===== config.mk =====
export PLATFORM = asap7
export DESIGN_NAME = tile_frame_sequencer
export DESIGN_NICKNAME = d
export VERILOG_FILES = /design/src/rtl/tile_frame_sequencer.sv
export SDC_FILE = /design/constraint.sdc
export NUM_CORES = 1
export LEC_CHECK = 0
export BUFFER_PORTS_ARGS = -buffer_cell BUFx2_ASAP7_75t_R
export CAP_MARGIN = 20
export CORE_ASPECT_RATIO = 1.25
export CORE_MARGIN = 1.2
export CORE_UTILIZATION = 35
export CORNER = TC
export DETAILED_ROUTE_END_ITERATION = 7
export GPL_TIMING_DRIVEN = 0
export PLACE_DENSITY = 0.54
export SYNTH_ARGS = -nofsm -noshare
export SYNTH_HDL_FRONTEND = slang
export SYNTH_SLANG_ARGS = --single-unit

===== constraint.sdc =====
# times in ps, capacitances in fF
create_clock -name BOARD_CLK -period 350 [get_ports BOARD_CLK]
set_clock_uncertainty 10 [all_clocks]
set_input_delay 35 -clock BOARD_CLK [delete_from_list [all_inputs] [get_ports BOARD_CLK]]
set_output_delay 35 -clock BOARD_CLK [all_outputs]
set_load 2 [all_outputs]

===== src/rtl/tile_frame_sequencer.sv =====
// Frame/tile sequencer: triggers binning, issues screen tiles in raster order to the
// rasterizer and framebuffer streamer through a ring of tile buffers, swaps on vblank.
module tile_frame_sequencer #(
  parameter int SCREEN_W      = 640,
  parameter int SCREEN_H      = 480,
  parameter int TILE_DIM      = 16,
  parameter int NUM_TILE_BUFS = 2,
  parameter int BUF_W         = $clog2(NUM_TILE_BUFS)
) (
  input  logic             BOARD_CLK,
  input  logic             Reset,
  input  logic             frameEnable,
  input  logic             frameStep,
  input  logic             vblank,
  output logic             startBinning,
  input  logic             doneBinning,
  output logic             rasterStart,
  output logic [BUF_W-1:0] rasterTileID,
  output logic [9:0]       rasterxOffset,
  output logic [9:0]       rasteryOffset,
  input  logic             doneRasterizing,
  output logic             streamStart,
  output logic [BUF_W-1:0] streamTileID,
  output logic [9:0]       streamxOffset,
  output logic [9:0]       streamyOffset,
  input  logic             doneStreaming,
  output logic             doubleBuffer,
  output logic [15:0]      frameCount,
  output logic             busy,
  output logic             protocolError
);
  localparam int TILES_X   = (SCREEN_W + TILE_DIM - 1) / TILE_DIM;
  localparam int TILES_Y   = (SCREEN_H + TILE_DIM - 1) / TILE_DIM;
  localparam int NUM_TILES = TILES_X * TILES_Y;
  localparam int CNT_W     = $clog2(NUM_TILES + 1);

  localparam logic [CNT_W-1:0] TILES_C  = CNT_W'(NUM_TILES);
  localparam logic [CNT_W-1:0] CNT_ONE  = CNT_W'(1'b1);
  localparam logic [CNT_W-1:0] CNT_ZERO = CNT_W'(1'b0);
  localparam logic [BUF_W-1:0] ID_ONE   = BUF_W'(1'b1);
  localparam logic [BUF_W-1:0] ID_ZERO  = BUF_W'(1'b0);
  localparam logic [BUF_W:0]   BUFS_C   = (BUF_W + 1)'(NUM_TILE_BUFS);
  localparam logic [BUF_W:0]   B_ONE    = (BUF_W + 1)'(1'b1);
  localparam logic [BUF_W:0]   B_ZERO   = (BUF_W + 1)'(1'b0);
  localparam logic [9:0]       STEP_C   = 10'(TILE_DIM);
  localparam logic [9:0]       LAST_X_C = 10'((TILES_X - 1) * TILE_DIM);

  typedef enum logic [2:0] {
    ST_IDLE      = 3'd0,
    ST_BIN_START = 3'd1,
    ST_BIN_WAIT  = 3'd2,
    ST_TILES     = 3'd3,
    ST_SWAP_WAIT = 3'd4,
    ST_SWAP      = 3'd5
  } state_t;

  state_t           state_q, state_d;
  logic [9:0]       r_x_q, r_x_d, r_y_q, r_y_d, s_x_q, s_x_d, s_y_q, s_y_d;
  logic [BUF_W-1:0] r_id_q, r_id_d, s_id_q, s_id_d;
  logic [CNT_W-1:0] r_cnt_q, r_cnt_d, s_cnt_q, s_cnt_d;
  logic [BUF_W:0]   free_q, free_d, ready_q, ready_d;
  logic             r_busy_q, r_busy_d, s_busy_q, s_busy_d, vblank_q;
  logic             start_bin_q, start_bin_d, raster_start_q, raster_start_d;
  logic             stream_start_q, stream_start_d, dbuf_q, dbuf_d;
  logic             busy_q, busy_d, perr_q, perr_d;
  logic [BUF_W-1:0] raster_id_q, raster_id_d, stream_id_q, stream_id_d;
  logic [9:0]       raster_x_q, raster_x_d, raster_y_q, raster_y_d;
  logic [9:0]       stream_x_q, stream_x_d, stream_y_q, stream_y_d;
  logic [15:0]      frame_cnt_q, frame_cnt_d;
  logic             r_done_v, s_done_v, r_issue, s_issue;

  // Raster-order step, packed as {y, x}; the column wraps after the last (possibly partial) tile.
  function automatic logic [19:0] next_xy(input logic [9:0] x, input logic [9:0] y);
    if (x == LAST_X_C) begin
      next_xy = {y + STEP_C, 10'd0};
    end else begin
      next_xy = {y, x + STEP_C};
    end
  endfunction

  always_comb begin
    state_d     = state_q;
    r_x_d       = r_x_q;
    r_y_d       = r_y_q;
    s_x_d       = s_x_q;
    s_y_d       = s_y_q;
    r_id_d      = r_id_q;
    s_id_d      = s_id_q;
    r_cnt_d     = r_cnt_q;
    s_cnt_d     = s_cnt_q;
    raster_id_d = raster_id_q;
    raster_x_d  = raster_x_q;
    raster_y_d  = raster_y_q;
    stream_id_d = stream_id_q;
    stream_x_d  = stream_x_q;
    stream_y_d  = stream_y_q;
    dbuf_d      = dbuf_q;
    frame_cnt_d = frame_cnt_q;

    // A done pulse only counts when its engine has a tile outstanding.
    r_done_v = doneRasterizing & r_busy_q;
    s_done_v = doneStreaming & s_busy_q;
    r_issue  = (state_q == ST_TILES) & (~r_busy_q | r_done_v) & (free_q != B_ZERO)
               & (r_cnt_q != TILES_C);
    s_issue  = (state_q == ST_TILES) & (~s_busy_q | s_done_v) & ((ready_q != B_ZERO) | r_done_v)
               & (s_cnt_q != TILES_C);
    raster_start_d = r_issue;
    stream_start_d = s_issue;
    r_busy_d = r_issue | (r_busy_q & ~r_done_v);
    s_busy_d = s_issue | (s_busy_q & ~s_done_v);
    perr_d   = perr_q | (doneRasterizing & ~r_busy_q) | (doneStreaming & ~s_busy_q)
               | (doneBinning & (state_q != ST_BIN_WAIT));

    if (r_issue) begin
      raster_x_d     = r_x_q;
      raster_y_d     = r_y_q;
      raster_id_d    = r_id_q;
      {r_y_d, r_x_d} = next_xy(r_x_q, r_y_q);
      r_id_d         = r_id_q + ID_ONE;
      r_cnt_d        = r_cnt_q + CNT_ONE;
    end else begin
      r_cnt_d = r_cnt_q;
    end

    if (s_issue) begin
      stream_x_d     = s_x_q;
      stream_y_d     = s_y_q;
      stream_id_d    = s_id_q;
      {s_y_d, s_x_d} = next_xy(s_x_q, s_y_q);
      s_id_d         = s_id_q + ID_ONE;
      s_cnt_d        = s_cnt_q + CNT_ONE;
    end else begin
      s_cnt_d = s_cnt_q;
    end

    case ({r_issue, s_done_v})
      2'b10:   free_d = free_q - B_ONE;
      2'b01:   free_d = free_q + B_ONE;
      default: free_d = free_q;
    endcase

    case ({r_done_v, s_issue})
      2'b10:   ready_d = ready_q + B_ONE;
      2'b01:   ready_d = ready_q - B_ONE;
      default: ready_d = ready_q;
    endcase

    case (state_q)
      ST_IDLE: begin
        if (frameEnable | frameStep) begin
          state_d = ST_BIN_START;
        end else begin
          state_d = ST_IDLE;
        end
      end
      ST_BIN_START: begin
        state_d  = ST_BIN_WAIT;
        r_x_d    = 10'd0;
        r_y_d    = 10'd0;
        s_x_d    = 10'd0;
        s_y_d    = 10'd0;
        r_id_d   = ID_ZERO;
        s_id_d   = ID_ZERO;
        r_cnt_d  = CNT_ZERO;
        s_cnt_d  = CNT_ZERO;
        free_d   = BUFS_C;
        ready_d  = B_ZERO;
        r_busy_d = 1'b0;
        s_busy_d = 1'b0;
      end
      ST_BIN_WAIT: begin
        if (doneBinning) begin
          state_d = ST_TILES;
        end else begin
          state_d = ST_BIN_WAIT;
        end
      end
      ST_TILES: begin
        // Everything has been issued once s_cnt saturates, so the next stream done is the last.
        if (s_done_v & (s_cnt_q == TILES_C)) begin
          state_d = ST_SWAP_WAIT;
        end else begin
          state_d = ST_TILES;
        end
      end
      ST_SWAP_WAIT: begin
        if (vblank & ~vblank_q) begin
          state_d     = ST_SWAP;
          dbuf_d      = ~dbuf_q;
          frame_cnt_d = frame_cnt_q + 16'd1;
        end else begin
          state_d = ST_SWAP_WAIT;
        end
      end
      ST_SWAP: begin
        if (frameEnable) begin
          state_d = ST_BIN_START;
        end else begin
          state_d = ST_IDLE;
        end
      end
      default: state_d = ST_IDLE;
    endcase

    start_bin_d = (state_d == ST_BIN_START);
    busy_d      = (state_d != ST_IDLE);
  end

  always_ff @(posedge BOARD_CLK) begin
    if (Reset) begin
      state_q        <= ST_IDLE;
      r_x_q          <= 10'd0;
      r_y_q          <= 10'd0;
      s_x_q          <= 10'd0;
      s_y_q          <= 10'd0;
      r_id_q         <= ID_ZERO;
      s_id_q         <= ID_ZERO;
      r_cnt_q        <= CNT_ZERO;
      s_cnt_q        <= CNT_ZERO;
      free_q         <= BUFS_C;
      ready_q        <= B_ZERO;
      r_busy_q       <= 1'b0;
      s_busy_q       <= 1'b0;
      vblank_q       <= 1'b0;
      start_bin_q    <= 1'b0;
      raster_start_q <= 1'b0;
      stream_start_q <= 1'b0;
      raster_id_q    <= ID_ZERO;
      raster_x_q     <= 10'd0;
      raster_y_q     <= 10'd0;
      stream_id_q    <= ID_ZERO;
      stream_x_q     <= 10'd0;
      stream_y_q     <= 10'd0;
      dbuf_q         <= 1'b0;
      frame_cnt_q    <= 16'd0;
      busy_q         <= 1'b0;
      perr_q         <= 1'b0;
    end else begin
      state_q        <= state_d;
      r_x_q          <= r_x_d;
      r_y_q          <= r_y_d;
      s_x_q          <= s_x_d;
      s_y_q          <= s_y_d;
      r_id_q         <= r_id_d;
      s_id_q         <= s_id_d;
      r_cnt_q        <= r_cnt_d;
      s_cnt_q        <= s_cnt_d;
      free_q         <= free_d;
      ready_q        <= ready_d;
      r_busy_q       <= r_busy_d;
      s_busy_q       <= s_busy_d;
      vblank_q       <= vblank;
      start_bin_q    <= start_bin_d;
      raster_start_q <= raster_start_d;
      stream_start_q <= stream_start_d;
      raster_id_q    <= raster_id_d;
      raster_x_q     <= raster_x_d;
      raster_y_q     <= raster_y_d;
      stream_id_q    <= stream_id_d;
      stream_x_q     <= stream_x_d;
      stream_y_q     <= stream_y_d;
      dbuf_q         <= dbuf_d;
      frame_cnt_q    <= frame_cnt_d;
      busy_q         <= busy_d;
      perr_q         <= perr_d;
    end
  end

  assign startBinning  = start_bin_q;
  assign rasterStart   = raster_start_q;
  assign rasterTileID  = raster_id_q;
  assign rasterxOffset = raster_x_q;
  assign rasteryOffset = raster_y_q;
  assign streamStart   = stream_start_q;
  assign streamTileID  = stream_id_q;
  assign streamxOffset = stream_x_q;
  assign streamyOffset = stream_y_q;
  assign doubleBuffer  = dbuf_q;
  assign frameCount    = frame_cnt_q;
  assign busy          = busy_q;
  assign protocolError = perr_q;
endmodule


==> impl_metrics.yaml, run 1 <==
setup_path:
  slowest_delay_ps: 78
  cp.arrival_ps: 369
  r2r_setup_slack_ps: 29
  slowest_stage: "DFFHQNx1"
  start_kind: "flop"
  critPathBufInv: 2
  end_kind: "flop"
  reg2reg_depth: 7
  worstPathRequired_ps: 398
  critPathKind: "flop to flop"
  r2r-end: "rasterxOffset[6]"
  r2r_start: "r_cnt_q[0]"
  critPathMaxFanout: 10
  critPathTopFamily: "simple AND/OR/NAND/NOR gates"
  worstPathCellList: "NAND3x1 > OR5x1 > OA21x2 > BUFx3 > BUFx3 > NAND2x1 > OA211x2"
  cp_common_cell: "BUFx3"
finish:
  multi_input_area_um2: 37.3
  fin_nets: 688
  nFillCells: 1087
  layout_commonest_cell: "DFFHQNx1"
  layout.cells.most_common_list: "DFFHQNx1, BUFx2, INVx1"
  layout-drive-gt1-share_pct: 36.2
  seqCellArea_um2: 30.9
  antenna_cells: 0
  areaGrowthSynthToFinish_pct: 14.1
power_and_ir_drop:
  leakagePower_nw: 83.3
  clock_power_share_pct: 30.6
  sequentialPowerShare_pct: 49.4
  pwr-share-comb_pct: 20.0
  switching_power_mw: 0.229
  intPower_mw: 0.571
  swShare_pct: 28.6
  peakVddDrop_mv: 2.30
  power.density_mw_per_mm2: 9220
grt:
  grt_max_degree: 18
  grt_pass1_vias: 5091
  grt_usage_pct: 6.51
  grt_pass1_wl_mm: 2.51
  overflow: 0
yosys:
  synth_flop_cell: "DFFHQNx1"
  ys_warn_count: 1
  ys_seq_area_share_pct: 40.6
  synthArstFlopShare_pct: 0
  synth_area_um2: 76.1
  ys_types: 35
  ys_ff_latch: 106
  synthCells: 595
  syn_area_per_cell_um2: 0.128
place:
  gp_congestion: 0.527
  place_ws_ps: 28.2
  portBuffers: 54
  hpwl_mm: 1.15
clock_tree:
  clk_path_buf_depth: 2
  cts_root_buf: "BUFx4"
  clock_sinks: 106
  insertion_delay_ps: 69
  cts-buffers-inserted: 9
  cts_resized: 0
  clk_pin_slew_ps: 32
  cts_tree: "done"
  htreeDepth: 3
sta:
  period_minus_slack_ps: 321
  finalHoldViolations: 0
  tightest_slew_ps: 86.8
  report.final.slew_viol_count: 0
  period_share_pct: 91.7
  setup_slack_ps: 28.9
  fmax_ghz: 3.11
  rsz0062_at_grt: "false"
  setup_tns_ps: 0
  setup-violations-final: 0
  slew_headroom_pct: 72.9
floorplanning:
  core-area_um2: 213
  die_width_um: 15.6
  die_area_um2: 294
  rows: 60
  die_h_um: 18.9
  initial_core_util_pct: 35.8
  pin_count: 72
drt:
  vias: 5348
  drt-total-wl_mm: 1.57
  routedWlPerCell_um: 1.95
  drc: 0
  routed_via_density: 6.64
  m3WireLength_um: 775
  firstDrtPassIters: 4
  ant_nets: 0
  wl_m4_um: 86
  dr.first_iter.drc_count: 59
  wirelength_m2_um: 655
run_status:
  outcome: "finished clean"
min_path:
  worstHoldStart: "doneBinning"
  min_path_type: "input pin to flop"
  worst_hold_path.num_cells: 4
  whs_endpoint: "state_q[0]"
flow_run:
  drv_cap: 0
## worst max-delay path by stage
| stage | from | endpoint | slack, ps | cells after the start |
|---|---|---|---|---|
| floorplan | state_q[1] | frameCount[12] | 48 | 8 |
| global placement | state_q[2] | s_cnt_q[8] | 32 | 7 |
| detailed placement | r_cnt_q[0] | rasterxOffset[6] | 28 | 7 |
| CTS | r_cnt_q[0] | rasterxOffset[6] | 28 | 7 |
| global route | state_q[2] | s_y_q[6] | 14 | 7 |
| finish | r_cnt_q[0] | rasterxOffset[6] | 29 | 7 |
## sequential cells by signal, indices dropped and copies added, names as in the netlist, 2 cells and up
register	flops
rasteryOffset	6
state_q	3
r_x_q	6
streamxOffset	6
r_cnt_q	11
free_q	2
rasterxOffset	6
ready_q	2
streamyOffset	6
s_cnt_q	11
s_x_q	6
r_y_q	6
frameCount	16
s_y_q	6
## cell families (layout without fill, tap and decap cells)
| family | count (synthesis) | after routing | share of synthesized area, % |
|---|---|---|---|
| simple gates | 212 | 212 | 26.0 |
| buf+inv | 137 | 212 | 10.3 |
| compound gates | 123 | 123 | 19.6 |
| flops | 106 | 106 | 40.6 |
| xor+xnor | 16 | 16 | 3.37 |
| other cells | 1 | 16 | 0.0575 |
## worst reg2reg max path: cells and delay by family, from the launching register on
kind | cells | stage delay, ps
and+or+nand+nor | 3 | 101
AOI/OAI and AO/OA | 2 | 58
DFF | 1 | 78
buffers and inverters | 2 | 64
## metrics by stage
stage	area, um2	instances	power [mW]	hold WS [ps]	utilization, %
finish	86.8	805	0.800	3.35	40.8
global route	86.8	805	0.823	2.39	40.8
CTS	86.8	805	0.804	2.21	40.8
detailed placement	84.2	784	0.572	49.0	39.6
global placement	84.2	784	0.571	48.4	39.6
floorplan	76.7	610	0.538	32.0	-
## per-layer routing
metal	global-route usage [%]	part of all wire [%]
M7	0	0
M6	0	0
M5	2.37	3.2
M4	1.29	5.5
M3	13.7	49
M2	14.2	42
## power by group through the flow
| stage | registers, mW | clock network, mW | logic, mW |
|---|---|---|---|
| 6_report | 0.395 | 0.245 | 0.160 |
| 5_1_grt | 0.396 | 0.258 | 0.169 |
| 4_1_cts | 0.395 | 0.247 | 0.162 |
| 3_5_place_dp | 0.412 | 0 | 0.160 |
| 3_3_place_gp | 0.412 | 0 | 0.160 |
| 2_1_floorplan | 0.411 | 0 | 0.127 |
## final cells by class
class	count	area share (%)
Multi-Input combinational cell	351	43.0
Timing Repair Buffer	59	4.96
Tap cell	120	4.03
Tie cell	16	0.806
Clock buffer	13	2.28
Inverter	88	4.45
Buffer	49	4.55
Clock inverter	3	0.336
Sequential cell	106	35.6
## cells in the mapped netlist, types with 5 or more instances
library cell,number,area (um2)
AND2x2,28,2.45
AND3x1,27,2.36
AND4x1,5,0.510
AND5x1,7,0.816
AO21x1,17,1.49
AOI211x1,6,1.05
AOI21x1,8,0.933
BUFx2,37,2.70
BUFx3,8,0.700
DFFHQNx1,106,30.9
INVx1,87,3.81
NAND2x1,42,3.67
NOR2x1,21,1.84
OA211x2,42,4.90
OA21x2,15,1.53
OAI21x1,24,2.80
OR2x2,15,1.31
OR3x1,29,2.54
OR4x1,22,2.25
OR5x1,11,1.28
XNOR2x2,15,2.41
## repair_timing
| action | CTS | global route |
|---|---|---|
| hold endpoints to repair | 6 | 0 |
| setup endpoints to repair | 0 | 0 |
| hold buffers | 5 | 0 |
| setup buffers | 0 | 0 |
No activity file was read; power rests on OpenSTA's default activity.
==> inputs of run 2 (changes only) <==
--- a/config.mk
+++ b/config.mk
@@ -5,6 +5,7 @@
 export SDC_FILE = /design/constraint.sdc
 export NUM_CORES = 1
 export LEC_CHECK = 0
+export ABC_AREA = 1
 export BUFFER_PORTS_ARGS = -buffer_cell BUFx2_ASAP7_75t_R
 export CAP_MARGIN = 20
 export CORE_ASPECT_RATIO = 1.25
==> impl_metrics.yaml, run 2 <==
run_status:
  outcome: "finished clean"
flow_run:
  drv_cap: 0
power_and_ir_drop:
  swShare_pct: 27.3
  power.density_mw_per_mm2: 7380
  pwr-share-comb_pct: 15.1
  leakagePower_nw: 89.5
  intPower_mw: 0.511
  p_total_mw: 0.702
  clock_power_share_pct: 31.0
  switching_power_mw: 0.191
  peakVddDrop_mv: 2.17
  sequentialPowerShare_pct: 53.9
sta:
  period_minus_slack_ps: 304
  report.final.slew_viol_count: 0
  rsz0062_at_grt: "false"
  setup-violations-final: 0
  finalHoldViolations: 0
  tightest_slew_ps: 77.5
  setup_tns_ps: 0
  slew_headroom_pct: 75.8
  fmax_ghz: 3.29
  period_share_pct: 86.8
clock_tree:
  htreeDepth: 3
  cts_tree: "done"
  cts_resized: 0
  cts_root_buf: "BUFx4"
  clk_pin_slew_ps: 31
  clock_sinks: 106
  cts-buffers-inserted: 9
  insertion_delay_ps: 68
  clk_path_buf_depth: 2
  cts_hold_buf: 9
  post_cts.repair.setup_buffers: 0
floorplanning:
  core-area_um2: 235
  die_width_um: 16.3
  pin_count: 72
  initial_core_util_pct: 35.8
  rows: 63
  die_area_um2: 322
  die_h_um: 19.8
yosys:
  synth_most_common_cell: "DFFHQNx1"
  synth_area_um2: 84.3
  ys_types: 36
  ys_warn_count: 1
  ys_ff_latch: 106
  synthCells: 667
  yosys-top-cells-area: "DFFHQNx1, NOR2x1, AOI21x1"
  ys_seq_area_share_pct: 36.7
  synth_flop_cell: "DFFHQNx1"
  syn_area_per_cell_um2: 0.126
  yosys.area.top_type_share_pct: 36.7
  netlist_top_cells_count: "DFFHQNx1, INVx1, NOR2x1"
  synth_top_cell_by_area: "DFFHQNx1"
  synthArstFlopShare_pct: 0
setup_path:
  reg2reg_depth: 8
  worstPathRequired_ps: 394
  critPathKind: "flop to flop"
  r2r_start: "state_q[0]"
  r2r_setup_slack_ps: 46
  start_kind: "flop"
  critPathMaxFanout: 6
  end_kind: "flop"
  r2r-end: "frameCount[7]"
  cp.arrival_ps: 348
drt:
  m3WireLength_um: 789
  dr.first_iter.drc_count: 75
  drc: 0
  wl_m4_um: 86
  routedWlPerCell_um: 1.77
  ant_nets: 0
  wirelength_m2_um: 649
  vias: 5313
  firstDrtPassIters: 4
  routed_via_density: 5.99
  drt-total-wl_mm: 1.57
grt:
  grt_max_degree: 17
  grt_usage_pct: 6.10
  grt_pass1_vias: 5340
  grt_pass1_wl_mm: 2.54
  overflow: 0
finish:
  layout_commonest_cell: "DFFHQNx1"
  layout-drive-gt1-share_pct: 31.7
  layout.cells.most_common_list: "DFFHQNx1, BUFx2, INVx1"
  areaGrowthSynthToFinish_pct: 12.9
  fin_nets: 764
  largest_register_ffs: 16
  nFillCells: 1211
  antenna_cells: 0
place:
  portBuffers: 54
  hpwl_mm: 1.19
  gp_congestion: 0.533
min_path:
  worst_hold_path.num_cells: 4
  whs_endpoint: "s_busy_q"
  min_path_type: "input pin to flop"
  worstHoldStart: "doneStreaming"
==> run 2: final cells by class <==
| type | instances | area (um2) | area share [%] |
|---|---|---|---|
| buffer | 42 | 3.86 | 4.06 |
| clock buffer | 13 | 1.71 | 1.79 |
| clock inverter | 3 | 0.219 | 0.230 |
| inverter | 98 | 4.40 | 4.63 |
| multi-input combinational | 420 | 45.1 | 47.4 |
| sequential | 106 | 30.9 | 32.5 |
| tap | 126 | 3.67 | 3.86 |
| tie | 16 | 0.700 | 0.736 |
| timing repair buffer | 63 | 4.59 | 4.83 |
==> run 2: through the flow <==
stage	std cells	hold WS [ps]	util (%)	instance area, um2	worst slack [ps]
global placement	862	43.1	39.4	92.6	51.8
CTS	887	3.89	40.5	95.1	45.6
floorplan	682	32.0	-	84.9	69.8
detailed placement	862	43.0	39.4	92.6	48.9
global route	887	2.96	40.5	95.1	33.1
finish	887	5.78	40.5	95.1	46.1
==> run 2: cells by family (layout without fill, tap and decap cells) <==
kind of cell	count (synthesis)	count (layout)	synth area share [%]
compound gates	162	162	20.6
xor+xnor	28	28	5.35
buf+inv	140	219	9.81
flops	106	106	36.7
other cells	1	16	0.0519
simple gates	230	230	27.6
==> run 2: critical path, stage by stage (launching register included) <==
cell      delay (ps)
DFFHQNx1          70
NAND2x1           26
NOR2x1            25
AND2x4            32
NAND2x2           23
NOR2x1            31
AND3x4            38
AND2x2            24
NOR2x2            10
==> run 2: worst max path at each step <==
stage / start / slack [ps] / depth (start not counted) / end
CTS: state_q[0] / 46 / 8 / frameCount[7]
finish: state_q[0] / 46 / 8 / frameCount[7]
floorplan: state_q[0] / 70 / 8 / frameCount[7]
global route: state_q[0] / 33 / 8 / frameCount[7]
detailed placement: state_q[0] / 49 / 8 / frameCount[7]
global placement: r_cnt_q[3] / 52 / 7 / r_y_q[7]
==> run 2: per-layer routing <==
layer	track usage (%)	vias up	part of all wire, %
M5	1.82	0	2.8
M7	0	-	0
M2	13.2	2827	41
M1	-	2265	-
M4	1.54	43	5.5
M3	12.9	178	50
M6	0	0	0
==> run 2: power by group through the flow <==
stage / clock (mW) / combinational, mW / sequential [mW]
2_1_floorplan: 0 / 0.0845 / 0.394
5_1_grt: 0.233 / 0.114 / 0.379
3_5_place_dp: 0 / 0.106 / 0.395
6_report: 0.217 / 0.106 / 0.378
4_1_cts: 0.223 / 0.108 / 0.379
3_3_place_gp: 0 / 0.105 / 0.395
==> inputs of run 3 (changes only) <==
--- a/config.mk
+++ b/config.mk
@@ -15,6 +15,7 @@
 export DETAILED_ROUTE_END_ITERATION = 7
 export GPL_TIMING_DRIVEN = 0
 export PLACE_DENSITY = 0.54
+export REMOVE_ABC_BUFFERS = 1
 export SYNTH_ARGS = -nofsm -noshare
 export SYNTH_HDL_FRONTEND = slang
 export SYNTH_SLANG_ARGS = --single-unit
==> impl_metrics.yaml, run 3 (synthesis results as in run 2) <==
drt:
  routed_via_density: 6.27
  ant_nets: 0
  drt-total-wl_mm: 1.51
  drc: 0
  routedWlPerCell_um: 1.75
  dr.first_iter.drc_count: 67
  vias: 5392
  firstDrtPassIters: 3
finish:
  layout-drive-gt1-share_pct: 29.0
  layout_commonest_cell: "DFFHQNx1"
  areaGrowthSynthToFinish_pct: 10.1
  fin_nets: 739
  nFillCells: 1219
  seqCellArea_um2: 30.9
  largest_register_ffs: 16
  multi_input_area_um2: 45.5
  layout.cells.most_common_list: "DFFHQNx1, INVx1, NOR2x1"
  fin_area_um2: 92.8
  antenna_cells: 0
floorplanning:
  rows: 63
  core-area_um2: 235
  die_width_um: 16.3
  initial_core_util_pct: 35.8
  die_h_um: 19.8
  die_area_um2: 322
  pin_count: 72
grt:
  grt_max_degree: 29
  grt_pass1_wl_mm: 2.44
  overflow: 0
  grt_pass1_vias: 5264
  grt_usage_pct: 5.81
setup_path:
  slowest_stage: "DFFHQNx1"
  start_kind: "flop"
  cp.arrival_ps: 375
  worstPathRequired_ps: 393
  r2r_start: "s_cnt_q[5]"
  r2r-end: "s_x_q[9]"
  critPathKind: "flop to flop"
  reg2reg_depth: 7
  critPathMaxFanout: 14
  critPathTopFamily: "simple AND/OR/NAND/NOR gates"
  critPathBufInv: 1
  end_kind: "flop"
  slowest_delay_ps: 71
  r2r_setup_slack_ps: 19
  worstPathCellList: "NOR2x1 > NAND3x1 > INVx2 > NAND3x2 > NAND2x1 > OR3x1 > AOI21x1"
clock_tree:
  cts_tree: "done"
  clock_sinks: 106
  cts-buffers-inserted: 9
  cts_root_buf: "BUFx4"
  htreeDepth: 3
  clk_path_buf_depth: 2
  insertion_delay_ps: 68
  clk_pin_slew_ps: 33
place:
  hpwl_mm: 1.01
  portBuffers: 55
  gp_congestion: 0.511
  place_area_um2: 89.1
min_path:
  worst_hold_path.num_cells: 4
  whs_endpoint: "vblank_q"
  worstHoldStart: "vblank"
  min_path_type: "input pin to flop"
sta:
  rsz0062_at_grt: "false"
  slew_headroom_pct: 23.8
  period_minus_slack_ps: 331
  period_share_pct: 94.6
  tightest_slew_ps: 244
  whs_ps: 5.99
  report.final.slew_viol_count: 0
  finalHoldViolations: 0
  setup-violations-final: 0
  fmax_ghz: 3.02
power_and_ir_drop:
  peakVddDrop_mv: 2.22
  intPower_mw: 0.479
  clock_power_share_pct: 28.4
  power.density_mw_per_mm2: 7180
  sequentialPowerShare_pct: 56.8
  pwr-share-comb_pct: 14.8
  swShare_pct: 28.1
  leakagePower_nw: 85.0
  switching_power_mw: 0.187
run_status:
  outcome: "finished clean"
flow_run:
  drv_cap: 0
## run 3: changes by cell type in the layout (fill, tap and decap cells not counted), sizes merged
cell	delta
NOR2	+2
BUF	-31
AO21	+1
NAND2	+1
## run 3: timing repair
action / CTS / global route
gates resized for setup: 3 / 0
pin swaps: 2 / 1
endpoints found under the hold margin: 5 / 0
hold buffers: 8 / 0
setup endpoints to repair: 33 / 4
cloned: 4 / 0
setup buffers: 0 / 12
## run 3: worst max path at each step
stage	slack [ps]	end	cells after the start	startpoint
floorplan	-106	r_x_q[8]	6	state_q[1]
global placement	-261	r_x_q[8]	5	Reset
detailed placement	-75	r_x_q[8]	6	Reset
CTS	4	s_y_q[4]	7	state_q[2]
global route	6	s_x_q[9]	7	s_cnt_q[5]
finish	19	s_x_q[9]	7	s_cnt_q[5]
## run 3: layout make-up
class	count	share of cell area, %
Multi-Input combinational cell	424	49.0
Sequential cell	106	33.3
Timing Repair Buffer	76	6.55
Inverter	98	4.78
Tap cell	126	3.96
Clock buffer	11	1.34
Tie cell	16	0.754
Clock inverter	3	0.314
## run 3: tightest hold or removal path: cells and delay by family
family | cells | cell delay, ps
simple gates | 1 | 19
buf+inv | 3 | 50
## run 3: stage by stage
step | instances | setup TNS (ps) | setup WS, ps | power (mW) | util (%)
after floorplan | 640 | -2062 | -106 | 0.466 | -
after global placement | 821 | -7033 | -261 | 0.486 | 37.7
after detailed placement | 822 | -1444 | -75.0 | 0.489 | 37.9
after CTS | 848 | 0 | 4.08 | 0.671 | 39.0
after global routing | 860 | 0 | 5.95 | 0.688 | 39.5
final | 860 | 0 | 18.9 | 0.667 | 39.5
## run 3: power groups by stage
stage / clock (mW) / combinational, mW / sequential (mW)
2_1_floorplan: 0 / 0.0715 / 0.394
3_3_place_gp: 0 / 0.0909 / 0.395
3_5_place_dp: 0 / 0.0943 / 0.395
4_1_cts: 0.194 / 0.0986 / 0.379
5_1_grt: 0.204 / 0.105 / 0.379
6_report: 0.189 / 0.0989 / 0.378
## run 3: layer usage
metal / track usage (%) / wire length (um) / part of all wire, %
M2: 12.1 / 603 / 40
M3: 12.6 / 777 / 52
M4: 1.27 / 74 / 4.9
M5: 1.97 / 51 / 3.4
M6: 0 / 0 / 0
M7: 0 / 0 / 0
